[src/rtl/serial_adder.sv]
// serial_adder: bit-serial adder built around one full-adder slice.
// It adds A + B + Cin one bit per clock, least significant bit first.
// Handshake: start is accepted in IDLE or DONE. busy stays high for WIDTH
// cycles. done pulses for one cycle when Sum/Carry take their new value.
// Sum/Carry are updated only on the completion edge and never show partial bits.
module serial_adder #(
  parameter int WIDTH = 8
) (
  input  logic             clk,
  input  logic             rst,
  input  logic             start,
  input  logic [WIDTH-1:0] A,
  input  logic [WIDTH-1:0] B,
  input  logic             Cin,
  output logic             busy,
  output logic             done,
  output logic [WIDTH-1:0] Sum,
  output logic             Carry
);

  // Bit counter only has to reach WIDTH-1; keep at least one bit for WIDTH=1.
  localparam int CW = (WIDTH > 1) ? $clog2(WIDTH) : 1;

  typedef enum logic [1:0] {
    IDLE  = 2'd0,
    SHIFT = 2'd1,
    DONE  = 2'd2
  } state_t;

  state_t           state, state_nxt;
  logic [WIDTH-1:0] a_q, b_q, ps_q;
  logic             c_q;
  logic [CW-1:0]    cnt_q;

  logic             s_bit, c_nxt, last_bit, accept;
  logic [WIDTH-1:0] ps_nxt;

  // Full-adder slice working on the current low bits of the operand registers.
  assign s_bit    = a_q[0] ^ b_q[0] ^ c_q;
  assign c_nxt    = (a_q[0] & b_q[0]) | (c_q & (a_q[0] ^ b_q[0]));
  // The new sum bit enters at the MSB. After WIDTH shifts, bit 0 sits at the LSB.
  assign ps_nxt   = (ps_q >> 1) | (WIDTH'(s_bit) << (WIDTH - 1));
  assign last_bit = (cnt_q == CW'(WIDTH - 1));
  assign accept   = start && ((state == IDLE) || (state == DONE));

  // Status outputs decode the registered state, so start has no combinational path to them.
  assign busy = (state == SHIFT);
  assign done = (state == DONE);

  // State register with synchronous reset.
  always_ff @(posedge clk) begin
    // NOTE: sequential state uses non-blocking assignments, so every flop samples pre-edge values.
    if (rst) state <= IDLE;
    else     state <= state_nxt;
  end

  // Next-state logic. DONE lasts one cycle and can go straight back to SHIFT.
  always_comb begin
    // NOTE: the default comes first, so every path assigns state_nxt and no latch is inferred.
    state_nxt = state;
    unique case (state)
      IDLE:    if (start) state_nxt = SHIFT;
      SHIFT:   if (last_bit) state_nxt = DONE;
      DONE:    state_nxt = start ? SHIFT : IDLE;
      default: state_nxt = IDLE;
    endcase
  end

  // Datapath: capture on accept, one bit per SHIFT cycle, result registered on the last bit.
  always_ff @(posedge clk) begin
    if (rst) begin
      // NOTE: the operand and partial-sum flops are reset too, so nothing stale survives an abort.
      a_q   <= '0;
      b_q   <= '0;
      ps_q  <= '0;
      c_q   <= 1'b0;
      cnt_q <= '0;
      Sum   <= '0;
      Carry <= 1'b0;
    end else if (accept) begin
      a_q   <= A;
      b_q   <= B;
      c_q   <= Cin;
      ps_q  <= '0;
      cnt_q <= '0;
    end else if (state == SHIFT) begin
      a_q   <= a_q >> 1;
      b_q   <= b_q >> 1;
      c_q   <= c_nxt;
      ps_q  <= ps_nxt;
      cnt_q <= cnt_q + 1'b1;
      if (last_bit) begin
        Sum   <= ps_nxt;
        Carry <= c_nxt;
      end
    end
  end

endmodule

[config.mk]
export PLATFORM = asap7
export DESIGN_NAME = serial_adder
export DESIGN_NICKNAME = d
export VERILOG_FILES = /design/src/rtl/serial_adder.sv
export SDC_FILE = /design/constraint.sdc
export NUM_CORES = 1
export LEC_CHECK = 0
export ABC_CLOCK_PERIOD_IN_PS = 200
export BUFFER_PORTS_ARGS = -buffer_cell BUFx2_ASAP7_75t_R
export CAP_MARGIN = 25
export CORE_MARGIN = 1.2
export CORE_UTILIZATION = 50
export CORNER = TC
export DETAILED_ROUTE_END_ITERATION = 10
export PLACE_DENSITY = 0.76
export SLEW_MARGIN = 20
export SYNTH_ARGS = -nofsm -noshare
export SYNTH_HDL_FRONTEND = slang
export SYNTH_SLANG_ARGS = --single-unit
[constraint.sdc]
# times in ps, capacitances in fF
create_clock -name clk -period 200 [get_ports clk]
set_input_delay 40 -clock clk [delete_from_list [all_inputs] [get_ports clk]]
set_output_delay 40 -clock clk [all_outputs]
set_load 2 [all_outputs]
-- Yosys cells after proc, flatten, opt, wreduce, memory -nomap -nowiden
Cells that the tools add are included.
- muxes and demuxes: 10
- bitwise logic cells: 7
- reductions and logical operators: 7
- add/sub/neg operators: 1
- equality and inequality tests: 5
- operator list (operator ; count):
    8-bit two-way mux ; 4
    7-bit by 8-bit bitwise OR with 8-bit output ; 1
    2-bit one-hot mux with 3 select lines ; 1
    2-bit two-way mux ; 2
    3-bit by 1-bit adder with 3-bit output, second input constant ; 1
    3-bit equality test, second input constant ; 1
    1-bit two-way mux ; 3
    3-bit AND reduction ; 1
    1-bit AND ; 2
    2-bit by 1-bit equality test with 1-bit output, second input constant ; 1
    2-bit equality test, second input constant ; 1
    2-bit logical NOT ; 1
    2-bit by 1-bit inequality test with 1-bit output, second input constant ; 1
    2-bit inequality test, second input constant ; 1
    2-bit AND reduction ; 1
    2-bit nonzero test ; 1
    2-bit OR reduction ; 1
    1-bit XOR ; 2
    1-bit logical AND ; 1
    1-bit logical OR ; 1
    1-bit NOT ; 1
    1-bit bitwise OR ; 1
- output and inout bits: 11
- flip-flop bits (word level): 39
- input port bits: 20

-- Logic depth before layout (Yosys ltp)
Gate-level depths: netlist of run 1.
- word-level depth: 5
- mapped depth: 5

-- Least setup slack after synthesis of run 1
Ideal clock, no wire load.
- kind: reg2reg
- start: register state[1]
- end: register Carry
- required time: 179.7 ps
- arrival time: 186.4 ps
- setup time: 20.3 ps
- buffers on the path: 1
- cell stages (with the launch flop): 5
- period minus slack after synthesis: 206.7 ps
- path slack: -6.7 ps
- path through: DFFHQNx1 -> INVx3 -> OR5x1 -> BUFx6f -> AOI211x1
- word-level cells in the longest chain between the ends: 5
- elaborated cells between the ends (all ways): 7
- ends and longest elaborated chain (item ; line ; source):
    start, declared ; 30 ; state_t state, state_nxt;
    start signal, assigned ; 54 ; else state <= state_nxt;
    2-bit equality test / 2-bit logical NOT (equally long branches) ; 44 ; assign accept = start && ((state == IDLE) || (state == DONE));
    1-bit logical OR ; 44 ;
    1-bit logical AND ; 44 ;
    1-bit NOT (no line) ; - ;
    3-bit AND reduction (no line) (*) ; - ;
    end signal, assigned ; 94 ; Carry <= c_nxt;
    end, declared ; 18 ; output logic Carry
Mark *: on every way between the ends. The rest lies on a longest branch, timed or not.
A chain may end at the register's enable or synchronous reset.

-- Worst setup path in the final report of run 1
- start: register state[1]
- end: output port busy
- word-level cells in the longest chain between the ends: 1
- ends and longest elaborated chain (item ; line ; source):
    2-bit by 1-bit equality test with 1-bit output ; 47 ; assign busy = (state == SHIFT);
    end, declared ; 15 ; output logic busy,
No other way between the ends.

==> run summary, run 1 <==
The DRC violation count after routing was 0. The setup slack after layout came out at -35.9 ps. After the last flow step, the layout net total stands at 257. For the setup slack after placement, the log shows 3.12 ps. The run gives 28.2 nW as the static power due to leakage. After detailed routing, the total wire length is 473 um.

The post-layout minimum cycle time works out to 236 ps. The floorplan step set the die width to 9.66 um. Setup repair after global routing could not meet its margin everywhere.

Worst hold-check path type: input pin to flop. Post-DP HPWL: 320 um. In this run, CTS created clock tree buffers numbering 5. For the pin with the worst max-slew slack, the measured transition is 76.1 ps. Endpoint of the most critical register-to-register path: Sum[5]$_SDFFE_PP0P_. After clock tree synthesis, the clock-pin slew on the worst setup and hold paths is 35 ps. Total routing usage reported by global routing: 0.0683.

In this run the worst setup path terminates at busy. The power density over cell area was 14700 nW/um2; the number of vias after detailed routing was 1847. The number of fill cells is 257. The worst setup path is launched from a flop.

Setup violations remaining at the end of the flow were counted as 6. The final weighted congestion in routability-driven placement is 0.505, and the setup slack of the most critical reg-to-reg path is -2 ps. The worst register-to-register path has a depth of 4. The number of I/O pins is 31, and the total of warnings raised by yosys is 1. For the worst setup path, the data arrival time is 196 ps. In this run, placement finished with an instance count of 269. For the global-route wire length before repair, the log shows 801 um. Floorplan core area: 50.4 um2. The max-cap check violation count was 0; the normalized max-slew margin was 0.762. The tree is rooted in a BUFx2_ASAP7_75t_R.

The final count of hold timing violations was 0; the number of I/O port buffers was 30. Tracing the worst setup path back leads to its startpoint at state[1]$_SDFFE_PP0P_. The area growth from synthesis to layout works out to 24.1%.

In the synthesized netlist, the number of instances is 190. In this run, post-CTS hold repair placed 0 buffers. The clock passes through at most 2 buffers. The slowest stage of the critical path is the DFFHQNx1_ASAP7_75t_R cell.

The tools report the starting utilization of the core area as 0.522. The tools report the starting DRC count in detailed routing as 50. The share of cells above drive strength 1 was 0.380; the H-tree level count was 2. The largest driver fanout on the critical path works out to 3. The vias per cell was 6.39; the part of the cycle the worst path needs was 1.18. The run gives 0 as the count of final max-slew check failures. The checks that failed: negative setup slack. The full die area came out at 93.2 um2. Based on the critical path, the design can be clocked at up to 4.24 GHz. Counting every net in the synthesized netlist gives 211. The signal on the critical path passes through BUFx3 -> NAND2x2 -> INVx2 -> BUFx6f.

The synthesized area was 26.3 um2; the final cell area excluding filler cells was 32.7 um2. The worst ir drop on vdd came out at 3290 uV. The synthesized netlist contains 25 unique library cells. TritonCTS built the clock tree. 0 antenna diodes ended up in the layout. The count of antenna-violating nets left after detailed routing was 0; the cell depth of the worst min-delay path was 2.

Via count of the first global-routing pass: 1783. On the worst path, the slowest cell contributes a delay of 70 ps. For this run, the detailed router's first-pass iteration total came to 4. In this run, synthesis produced a sequential element count of 38. The tools report the startpoint of the lowest-slack register-to-register path as state[0]$_SDFFE_PP0P_. The flow ran to the end, but the final reports show violations.

Clock latency on the worst-skew pair, taken at its later pin, is 54 ps. The total grt overflow was 0; the chip height was 9.66 um. For the total cell area at the placement stage, the log shows 30.0 um2. For the sequential area share after synthesis, the log shows 0.421. The worst hold margin was 12.8 ps.

The startpoint-to-endpoint class of the critical path was flop to output port. For the worst clock skew, the log shows 5.14 ps. Entering global routing, the biggest net connects 31 pins. STA puts the critical path data required time at 160 ps. The worst setup path is captured at an output port. Number of cells in the finished layout apart from fillers: 289. Row generation in the floorplan step produced 26 rows. The average routed wire per standard cell is 1.64 um, and the average cell area after synthesis is 0.139 um2. The run gives 38 as the count of clock tree sinks.
final cells by class:
type	instances	area, um2	area share
clock buffer	7	0.773	0.0237
inverter	32	1.44	0.0442
multi-input combinational	104	12.8	0.391
tap	52	1.52	0.0464
timing repair buffer	55	5.00	0.153
sequential	38	11.1	0.339
clock inverter	1	0.0729	0.00223
state kept, by name, summed over array words and instances (netlist names):
register	flops
ps_q	7
cnt_q	3
Carry	1
state	2
b_q	8
c_q	1
a_q	8
Sum	8
critical path, delay by kind of cell (launching register included):
kind | cells | cell delay, ps
buf+inv | 3 | 58
flops | 1 | 70
simple gates | 1 | 14
how the worst min path moves through the flow:
stage                     slack, ps                  from                    to
after floorplan                  55  ps_q[1]$_SDFFE_PP0P_  ps_q[1]$_SDFFE_PP0P_
after global placement           57   b_q[1]$_SDFFE_PP0P_   b_q[1]$_SDFFE_PP0P_
after detailed placement         58   b_q[1]$_SDFFE_PP0P_   b_q[1]$_SDFFE_PP0P_
after CTS                        11                  B[7]   b_q[7]$_SDFFE_PP0P_
after global routing              8                  B[7]   b_q[7]$_SDFFE_PP0P_
final                            13                  B[7]   b_q[7]$_SDFFE_PP0P_
layout by cell type, fill, tap and decap left out:
cell type              n
DFFHQNx1_ASAP7_75t_R  38
BUFx2_ASAP7_75t_R     34
INVx1_ASAP7_75t_R     30
AOI211x1_ASAP7_75t_R  23
BUFx3_ASAP7_75t_R     17
AO32x1_ASAP7_75t_R    15
AND4x1_ASAP7_75t_R     9
AND3x1_ASAP7_75t_R     9
OR3x1_ASAP7_75t_R      8
AND2x2_ASAP7_75t_R     7
BUFx6f_ASAP7_75t_R     7
AO21x1_ASAP7_75t_R     5
OA211x2_ASAP7_75t_R    5
OA21x2_ASAP7_75t_R     5
AND2x4_ASAP7_75t_R     3
NAND2x2_ASAP7_75t_R    2
INVx3_ASAP7_75t_R      2
NOR2x1_ASAP7_75t_R     2
NAND2x1_ASAP7_75t_R    2
OAI21x1_ASAP7_75t_R    2
BUFx10_ASAP7_75t_R     2
INVx2_ASAP7_75t_R      1
OR5x1_ASAP7_75t_R      1
NOR3x1_ASAP7_75t_R     1
AOI21x1_ASAP7_75t_R    1
AO21x2_ASAP7_75t_R     1
AO31x2_ASAP7_75t_R     1
OA31x2_ASAP7_75t_R     1
FAx1_ASAP7_75t_R       1
BUFx12f_ASAP7_75t_R    1
BUFx5_ASAP7_75t_R      1
routing by layer:
layer	GRT usage	part of all wire	wire length, um
M7	0	0	0
M6	0	0	0
M5	0.0253	0.036	17
M4	0.0275	0.099	47
M3	0.127	0.45	214
M2	0.153	0.41	193
where the power goes:
group          internal, W  switching [W]
sequential        0.000241     0.00000749
clock            0.0000692      0.0000750
combinational    0.0000461      0.0000416
kinds of logic (layout without fill, tap and decap cells):
| group | Yosys count | in the layout | synth area share |
|---|---|---|---|
| AO/OA/AOI/OAI | 59 | 59 | 0.311 |
| buffers and inverters | 49 | 95 | 0.109 |
| AND/OR/NAND/NOR | 43 | 44 | 0.152 |
| flip-flops | 38 | 38 | 0.421 |
| adder cells (fa/ha/maj) | 1 | 1 | 0.00775 |
what timing repair did:
action                     in CTS  in global routing
gates resized for setup        14                  6
setup buffers                   5                  5
gates cloned                    0                  3
pin swaps                       1                  5
hold endpoints to repair        0                  0
setup endpoints to repair       8                 36
synthesized netlist by cell type:
cell                   n  share of area
OAI21x1_ASAP7_75t_R    2         0.0089
AO21x1_ASAP7_75t_R     6          0.020
INVx3_ASAP7_75t_R      1         0.0028
OR5x1_ASAP7_75t_R      1         0.0044
DFFHQNx1_ASAP7_75t_R  38           0.42
AO32x1_ASAP7_75t_R    15          0.066
NAND2x1_ASAP7_75t_R    4          0.013
FAx1_ASAP7_75t_R       1         0.0078
OA31x2_ASAP7_75t_R     1         0.0083
INVx2_ASAP7_75t_R      1         0.0022
AO31x2_ASAP7_75t_R     1         0.0089
OA21x2_ASAP7_75t_R     5          0.019
OA211x2_ASAP7_75t_R    5          0.022
AOI21x1_ASAP7_75t_R    1         0.0044
NOR3x1_ASAP7_75t_R     1         0.0061
AOI211x1_ASAP7_75t_R  23           0.15
AND3x1_ASAP7_75t_R     9          0.030
BUFx6f_ASAP7_75t_R     2          0.011
BUFx3_ASAP7_75t_R      2         0.0066
INVx1_ASAP7_75t_R     30          0.050
OR3x1_ASAP7_75t_R      8          0.027
BUFx2_ASAP7_75t_R     13          0.036
AND2x2_ASAP7_75t_R     9          0.030
NOR2x1_ASAP7_75t_R     2         0.0066
AND4x1_ASAP7_75t_R     9          0.035
per-stage QoR:
| stage | TNS [ps] | utilization | power, W |
|---|---|---|---|
| after floorplan | -56.5 | - | 0.000320 |
| after global placement | 0 | 0.595 | 0.000334 |
| after detailed placement | 0 | 0.595 | 0.000335 |
| after CTS | -75.0 | 0.634 | 0.000477 |
| after global routing | -199 | 0.648 | 0.000496 |
| final | -74.6 | 0.648 | 0.000480 |
Power figures use the tool's default switching activity.
==> run 2, diff against run 1 <==
--- a/config.mk
+++ b/config.mk
@@ -12,8 +12,10 @@
 export CORE_UTILIZATION = 50
 export CORNER = TC
 export DETAILED_ROUTE_END_ITERATION = 10
+export MAX_ROUTING_LAYER = M5
 export PLACE_DENSITY = 0.76
 export SLEW_MARGIN = 20
 export SYNTH_ARGS = -nofsm -noshare
 export SYNTH_HDL_FRONTEND = slang
 export SYNTH_SLANG_ARGS = --single-unit
+export TNS_END_PERCENT = 20
==> run 2 against run 1 <==
- combinational power decreased by 3.9%
- via count decreased by 0.27%
- final cell count decreased by 1.7%
- critical path depth unchanged
- first-iteration DRC count decreased by 2.0%
- wire length decreased by 1.1%
- hold slack improved by 0.26 ps
- the flow still finishes with violations (negative setup slack)
- sequential cell count unchanged
- register-to-register slack about the same
==> run summary, run 2 (synthesis results as in run 1) <==
The run finished, with violations left. Violations in the final reports: negative setup slack (unchanged). The post-placement cell count is 269 (unchanged), and the portion of total power attributed to sequential cells is 0.520 (was 0.517).

The endpoint of the most critical register-to-register path is b_q[3]$_SDFFE_PP0P_ (was Sum[5]$_SDFFE_PP0P_). The count of clock tree sinks came out at 38 (unchanged). The kind of capture point of the worst setup path is an output port (unchanged).

The depth of the worst register-to-register path came out at 4 (unchanged). Number of I/O port buffers: 30 (unchanged). The chip width was 9.66 um (unchanged); the vias per cell was 6.49 (was 6.39). Ordered list of cells on the worst path: BUFx3 -> NAND2x2 -> INVx2 -> BUFx6f (unchanged).

The number of rows in the core area was 26 (unchanged). The tools report the end point of the most critical hold path as b_q[7]$_SDFFE_PP0P_ (unchanged). The number of nets in the layout is 252 (was 257), and the number of hold buffers added after cts is 0 (unchanged). The cell type of the slowest stage on the worst timing path was DFFHQNx1_ASAP7_75t_R (unchanged). The tools report the DRC violation count after routing as 0 (unchanged).

The starting utilization of the core area was 0.522 (unchanged); the part of the power in the clock network was 0.304 (was 0.300). The number of cells in the finished layout apart from fillers is 284 (was 289), and the setup-violating endpoint count in the final report is 7 (was 6). The final weighted congestion in routability-driven placement is 0.545 (was 0.505), and the cell depth of the worst min-delay path is 2 (unchanged). The tools report the count of final max-slew check failures as 0 (unchanged). The number of iterations in the first detailed-routing pass is 3 (was 4), and the count of antenna-violating nets left after detailed routing is 0 (unchanged). The type of origin of the critical path is a flop (unchanged).

Switching part of the total: 0.260 (was 0.259). The maximum operating frequency is 4.23 GHz (was 4.24 GHz), and the final cell area excluding filler cells is 32.2 um2 (was 32.7 um2). The clock slew at the register clock pins of the worst setup and hold paths works out to 36 ps (was 35 ps). The chip height came out at 9.66 um (unchanged). The run gives 31 (unchanged) as the largest net degree at the start of global routing. The run gives 54 ps (about the same) as the clock insertion delay at the later pin of the skew report. Largest registers in the final layout: Sum (8), a_q (8), b_q (8) (unchanged). The logs give 0 (unchanged) for the max-cap check violation count and 1842 (was 1847) for the number of vias after detailed routing. The share of cells above drive strength 1 is 0.366 (was 0.380), and the power density over cell area is 14800 nW/um2 (was 14700 nW/um2). The post-layout minimum cycle time came out at 236 ps (about the same). The peak per-stage delay on the critical path came out at 69 ps (was 70 ps). The tools report the worst min-delay path startpoint as B[7] (unchanged). Most frequent cells in the layout: DFFHQNx1_ASAP7_75t_R, BUFx2_ASAP7_75t_R, INVx1_ASAP7_75t_R, AOI211x1_ASAP7_75t_R, AO32x1_ASAP7_75t_R (was DFFHQNx1_ASAP7_75t_R, BUFx2_ASAP7_75t_R, INVx1_ASAP7_75t_R, AOI211x1_ASAP7_75t_R, BUFx3_ASAP7_75t_R). The run gives 190 um (was 193 um) as the sum of routed wire segments on M2. The part of the cycle the worst path needs works out to 1.18 (about the same).

The tools report the buffer depth of the longest clock path as 2 (unchanged). Setup repair after global routing could not meet its margin everywhere. The H-tree level count is 2 (unchanged).

The startpoint-to-endpoint class of the critical path was flop to output port (unchanged). TritonCTS built the clock tree. The largest driver fanout on the critical path works out to 3 (unchanged). The number of clock buffers inserted by TritonCTS is 5 (unchanged). The tools report the share of total power in combinational logic as 0.176 (was 0.183). The logs give 93.2 um2 (unchanged) for the full die area and 44 um (was 47 um) for the M4 wire length. The tools report the wire length after detailed routing as 468 um (was 473 um). The end-of-flow core utilization is 0.639 (was 0.648), and the normalized max-slew margin is 0.761 (was 0.762). The most common cell after layout, fill and taps aside is DFFHQNx1_ASAP7_75t_R (unchanged). For the arrival time of data at the critical path endpoint, the log shows 196 ps (about the same). Static power due to leakage: 27.5 nW (was 28.2 nW). For the worst hold margin, the log shows 13.1 ps (was 12.8 ps).

The switching component of the power is 0.000124 W (about the same). The total cell area at the placement stage is 30.0 um2 (unchanged), and the post-DP HPWL is 324 um (was 320 um). The buffering stage count on the worst path with inverters included came out at 3 (unchanged). The average routed wire per standard cell is 1.65 um (was 1.64 um), and the worst clock skew is 5.62 ps (was 5.14 ps). The total routing usage reported by global routing came out at 0.0884 (was 0.0683). Worst hold-check path type: input pin to flop (unchanged). The area growth from synthesis to layout is 22.3% (was 24.1%). The tools report the total grt overflow as 0 (unchanged). The tools report the worst ir drop on vdd as 5480 uV (was 3290 uV).

The starting DRC count in detailed routing is 49 (was 50), and the final count of hold timing violations is 0 (unchanged). Setup slack of the most critical reg-to-reg path: -1 ps (was -2 ps). The wire length on M3 came out at 215 um (was 214 um). Family of cells with the greatest summed delay on the critical path: flip-flops (unchanged). The endpoint required time on the critical path is 160 ps (about the same), and the via count of the first global-routing pass is 1731 (was 1783). The slew of the pin with the lowest slew margin is 76.4 ps (was 76.1 ps).

The number of I/O pins is 31 (unchanged). The tools report the floorplan core area as 50.4 um2 (unchanged). Setup slack after layout: -36.2 ps (was -35.9 ps). The root buffer cell is BUFx2_ASAP7_75t_R (unchanged). The internal power contribution is 0.000353 W (was 0.000356 W), and the number of antenna cells inserted is 0 (unchanged). The tools report the global-route wire length before repair as 794 um (was 801 um). The startpoint of the lowest-slack register-to-register path was state[0]$_SDFFE_PP0P_ (unchanged).
[run 2: cell types whose count changed in the layout (fill, tap and decap cells not counted)]
cell,delta
BUFx3_ASAP7_75t_R,-3
BUFx6f_ASAP7_75t_R,-1
BUFx2_ASAP7_75t_R,-1
[run 2: final cells by class]
cell class	count	area [um2]
multi-input combinational	104	12.8
inverter	32	1.44
timing repair buffer	50	4.52
clock inverter	1	0.0729
clock buffer	7	0.773
fill	264	18.2
tap	52	1.52
sequential	38	11.1
[run 2: metrics by stage]
stage	TNS, ps	worst slack (ps)	power, W
2_1_floorplan	-56.5	-6.71	0.000320
3_3_place_gp	0	5.70	0.000334
3_5_place_dp	0	3.44	0.000335
4_1_cts	-73.1	-35.6	0.000477
5_1_grt	-188	-46.6	0.000493
6_report	-72.8	-36.2	0.000478
[run 2: routing by layer]
layer,GRT usage,vias up,share of wire
M1,-,759,-
M2,0.155,972,0.41
M3,0.125,92,0.46
M4,0.0275,19,0.094
M5,0.0244,0,0.036
M6,-,0,0
M7,-,-,0
[run 2: worst reg2reg max path, stage by stage (launching register included)]
cell and delay [ps]:
DFFHQNx1_ASAP7_75t_R 64, INVx1_ASAP7_75t_R 25, BUFx5_ASAP7_75t_R 40, AO32x1_ASAP7_75t_R 42, AOI211x1_ASAP7_75t_R 16
[run 2: power groups by stage]
stage / logic (W) / clock network [W] / registers (W)
after floorplan: 0.0000631 / 0 / 0.000257
after global placement: 0.0000762 / 0 / 0.000258
after detailed placement: 0.0000766 / 0 / 0.000258
after CTS: 0.0000826 / 0.000146 / 0.000248
after global routing: 0.0000894 / 0.000155 / 0.000249
final: 0.0000843 / 0.000145 / 0.000248
[run 2: how the worst max path moves through the flow]
stage,startpoint,end,cells after the start
2_1_floorplan,state[1]$_SDFFE_PP0P_,Carry$_SDFFE_PP0P_,4
3_3_place_gp,state[0]$_SDFFE_PP0P_,b_q[6]$_SDFFE_PP0P_,4
3_5_place_dp,state[0]$_SDFFE_PP0P_,a_q[5]$_SDFFE_PP0P_,4
4_1_cts,state[1]$_SDFFE_PP0P_,busy,4
5_1_grt,state[1]$_SDFFE_PP0P_,busy,4
6_report,state[1]$_SDFFE_PP0P_,busy,4
[run 2: repair_timing]
item                                    CTS  global route
setup buffers                             5             2
gates cloned                              0             1
pin swaps                                 3            11
endpoints found under the hold margin     0             0
gates resized for setup                  14             3
endpoints found under the setup margin    5            33
==> run 3, diff against run 2 <==
--- a/config.mk
+++ b/config.mk
@@ -11,6 +11,7 @@
 export CORE_MARGIN = 1.2
 export CORE_UTILIZATION = 50
 export CORNER = TC
+export CTS_BUF_LIST = BUFx4_ASAP7_75t_R
 export DETAILED_ROUTE_END_ITERATION = 10
 export MAX_ROUTING_LAYER = M5
 export PLACE_DENSITY = 0.76
==> run 3 against run 2 <==
- wire length is 0.64% higher
- clock skew down 2.2 ps
- hold slack improved by 1.1 ps
- clock power down 13%
- final cell count did not move
- critical endpoint unchanged
- sequential power hardly changed
- combinational power shrank 1%
- sequential cell count did not move
- the flow still finishes with violations (negative setup slack)
- largest cell class unchanged
- core utilization is 0.26 points lower
- sequential share of layout area up 0.14 points
- setup slack gained 0.49 ps
- final area shrank 0.41%
==> run summary, run 3 (synthesis results as in run 1) <==
The number of rows in the core area was 26 (unchanged); the number of iterations in the first detailed-routing pass was 2 (was 3). The M3 global-route usage was 0.127 (was 0.125); the max-cap check violation count was 0 (unchanged). The M2 routing resource usage after global routing was 0.153 (was 0.155).

The tools report the largest net degree at the start of global routing as 31 (unchanged). The arrival time of data at the critical path endpoint came out at 196 ps (about the same). For the wire length after detailed routing, the log shows 471 um (was 468 um). Most frequent cells in the layout: DFFHQNx1_ASAP7_75t_R, INVx1_ASAP7_75t_R, BUFx2_ASAP7_75t_R, AOI211x1_ASAP7_75t_R (was DFFHQNx1_ASAP7_75t_R, BUFx2_ASAP7_75t_R, INVx1_ASAP7_75t_R, AOI211x1_ASAP7_75t_R, AO32x1_ASAP7_75t_R). The worst clock skew was 3.46 ps (was 5.62 ps). The tools report the startpoint of the lowest-slack register-to-register path as state[0]$_SDFFE_PP0P_ (unchanged).

Violations in the final reports: negative setup slack (unchanged). The startpoint-to-endpoint class of the critical path is flop to output port (unchanged). The number of I/O port buffers is 30 (unchanged).

Post-layout minimum cycle time: 236 ps (about the same). The normalized max-slew margin is 0.745 (was 0.761). The cell type of the slowest stage on the worst timing path was DFFHQNx1_ASAP7_75t_R (unchanged). Setup repair after global routing could not meet its margin everywhere. The tools report the static power due to leakage as 27.4 nW (was 27.5 nW). TritonCTS built the clock tree. The part of the cycle the worst path needs is 1.18 (about the same), and the setup slack after layout is -35.7 ps (was -36.2 ps). Area growth from synthesis to layout: 21.8% (was 22.3%). The floorplan core area was 50.4 um2 (unchanged). The tools report the type of origin of the critical path as a flop (unchanged). The maximum operating frequency came out at 4.24 GHz (was 4.23 GHz).

The run finished, with violations left. The run gives 324 um (unchanged) as the post-DP HPWL. The number of clock buffers inserted by TritonCTS is 5 (unchanged), and the final count of hold timing violations is 0 (unchanged). The number of antenna cells inserted was 0 (unchanged). The H-tree level count was 2 (unchanged). The count of final max-slew check failures came out at 0 (unchanged). The clock slew at the register clock pins of the worst setup and hold paths works out to 23 ps (was 36 ps). The worst hold-check path type was input pin to flop (unchanged). The peak per-stage delay on the critical path was 66 ps (was 69 ps). The slew of the pin with the lowest slew margin is 81.5 ps (was 76.4 ps), and the wire length on M3 is 216 um (was 215 um). The final weighted congestion in routability-driven placement was 0.545 (unchanged). For the count of clock tree sinks, the log shows 38 (unchanged). Ordered list of cells on the worst path: BUFx3 -> NAND2x2 -> INVx2 -> BUFx6f (unchanged).

The vias per cell was 6.46 (was 6.49). The root buffer cell is BUFx4_ASAP7_75t_R (was BUFx2_ASAP7_75t_R). The M4 wire length is 47 um (was 44 um). Most common cell after layout, fill and taps aside: DFFHQNx1_ASAP7_75t_R (unchanged). The run gives 0.522 (unchanged) as the starting utilization of the core area.

The number of I/O pins is 31 (unchanged), and the sum of routed wire segments on M2 is 189 um (was 190 um). The setup slack after placement was 3.44 ps (unchanged); the full die area was 93.2 um2 (unchanged). Largest registers in the final layout: Sum (8), a_q (8), b_q (8) (unchanged). The buffer depth of the longest clock path was 2 (unchanged); the power density over cell area was 14300 nW/um2 (was 14800 nW/um2). The global routing's busiest layer is M2 (unchanged). The average routed wire per standard cell came out at 1.66 um (was 1.65 um). The run gives 0 (unchanged) as the total grt overflow. The number of hold buffers added after cts was 0 (unchanged); the endpoint required time on the critical path was 160 ps (about the same). The post-placement cell count came out at 269 (unchanged).

The clock insertion delay at the later pin of the skew report came out at 56 ps (was 54 ps). The logs give 1834 (was 1842) for the number of vias after detailed routing and 796 um (was 794 um) for the global-route wire length before repair. The count of antenna-violating nets left after detailed routing is 0 (unchanged). The kind of capture point of the worst setup path was an output port (unchanged). The worst min-delay path startpoint was B[7] (unchanged). The setup-violating endpoint count in the final report is 2 (was 7). Number of cells in the finished layout apart from fillers: 284 (unchanged). The share of cells above drive strength 1 came out at 0.362 (was 0.366). The logs give 1753 (was 1731) for the via count of the first global-routing pass and 4260 uV (was 5480 uV) for the worst ir drop on vdd.

M4 track utilization from global routing: 0.0288 (was 0.0275). The tools report the DRC violation count after routing as 0 (unchanged). The chip width came out at 9.66 um (unchanged). The number of nets in the layout was 252 (unchanged). The critical path launch point is state[1]$_SDFFE_PP0P_ (unchanged).

The tools report the starting DRC count in detailed routing as 40 (was 49). The total routing usage reported by global routing was 0.0888 (was 0.0884); the worst hold margin was 14.2 ps (was 13.1 ps). The chip height came out at 9.66 um (unchanged). The largest driver fanout on the critical path came out at 3 (unchanged).
run 3: cell types whose count changed in the layout (fill, tap and decap cells not counted), sizes merged:
cell	before	now
INV	33	35
AND2	10	9
BUF	57	56
run 3: per-stage QoR:
stage               instance area, um2  setup TNS, ps  utilization  total power (W)
finish                            32.1          -67.2        0.636         0.000459
CTS                               31.9          -66.4        0.632         0.000459
global placement                  30.0              0        0.595         0.000334
floorplan                         26.3          -56.5            -         0.000320
detailed placement                30.0              0        0.595         0.000335
global route                      32.1           -128        0.636         0.000474
run 3: per-layer routing:
layer	share of wire	vias up
M1	-	758
M2	0.40	960
M3	0.46	97
M4	0.10	19
M5	0.036	0
M6	0	0
M7	0	-
run 3: cell type report:
cell class / count / area (um2)
Inverter: 32 / 1.44
Tap cell: 52 / 1.52
Sequential cell: 38 / 11.1
Clock buffer: 5 / 0.510
Fill cell: 272 / 18.4
Clock inverter: 3 / 0.190
Timing Repair Buffer: 51 / 4.64
Multi-Input combinational cell: 103 / 12.7
run 3: what timing repair did:
| item | in CTS | in global routing |
|---|---|---|
| resized for setup | 15 | 3 |
| endpoints found under the setup margin | 2 | 18 |
| pin swaps | 0 | 4 |
| setup buffers | 5 | 3 |
run 3: critical path, delay by kind of cell, from the launching register on:
kind          cells  cell delay, ps
buf+inv           3              59
simple gates      1              15
flops             1              66
run 3: path summary, 6_finish.rpt:
kind | cells after the start | endpoint | slack [ps]
setup / recovery | 4 | busy | -36
hold / removal | 2 | b_q[7]$_SDFFE_PP0P_ | 14
setup reg to reg | 4 | b_q[3]$_SDFFE_PP0P_ | 3
hold reg to reg | 1 | b_q[1]$_SDFFE_PP0P_ | 57
run 3: report_power, final:
group	switching (W)	internal [W]	total, W	leakage, nW
Combinational	0.0000408	0.0000424	0.0000832	18.2
Clock	0.0000764	0.0000499	0.000126	0.776
Sequential	0.00000766	0.000241	0.000249	8.47
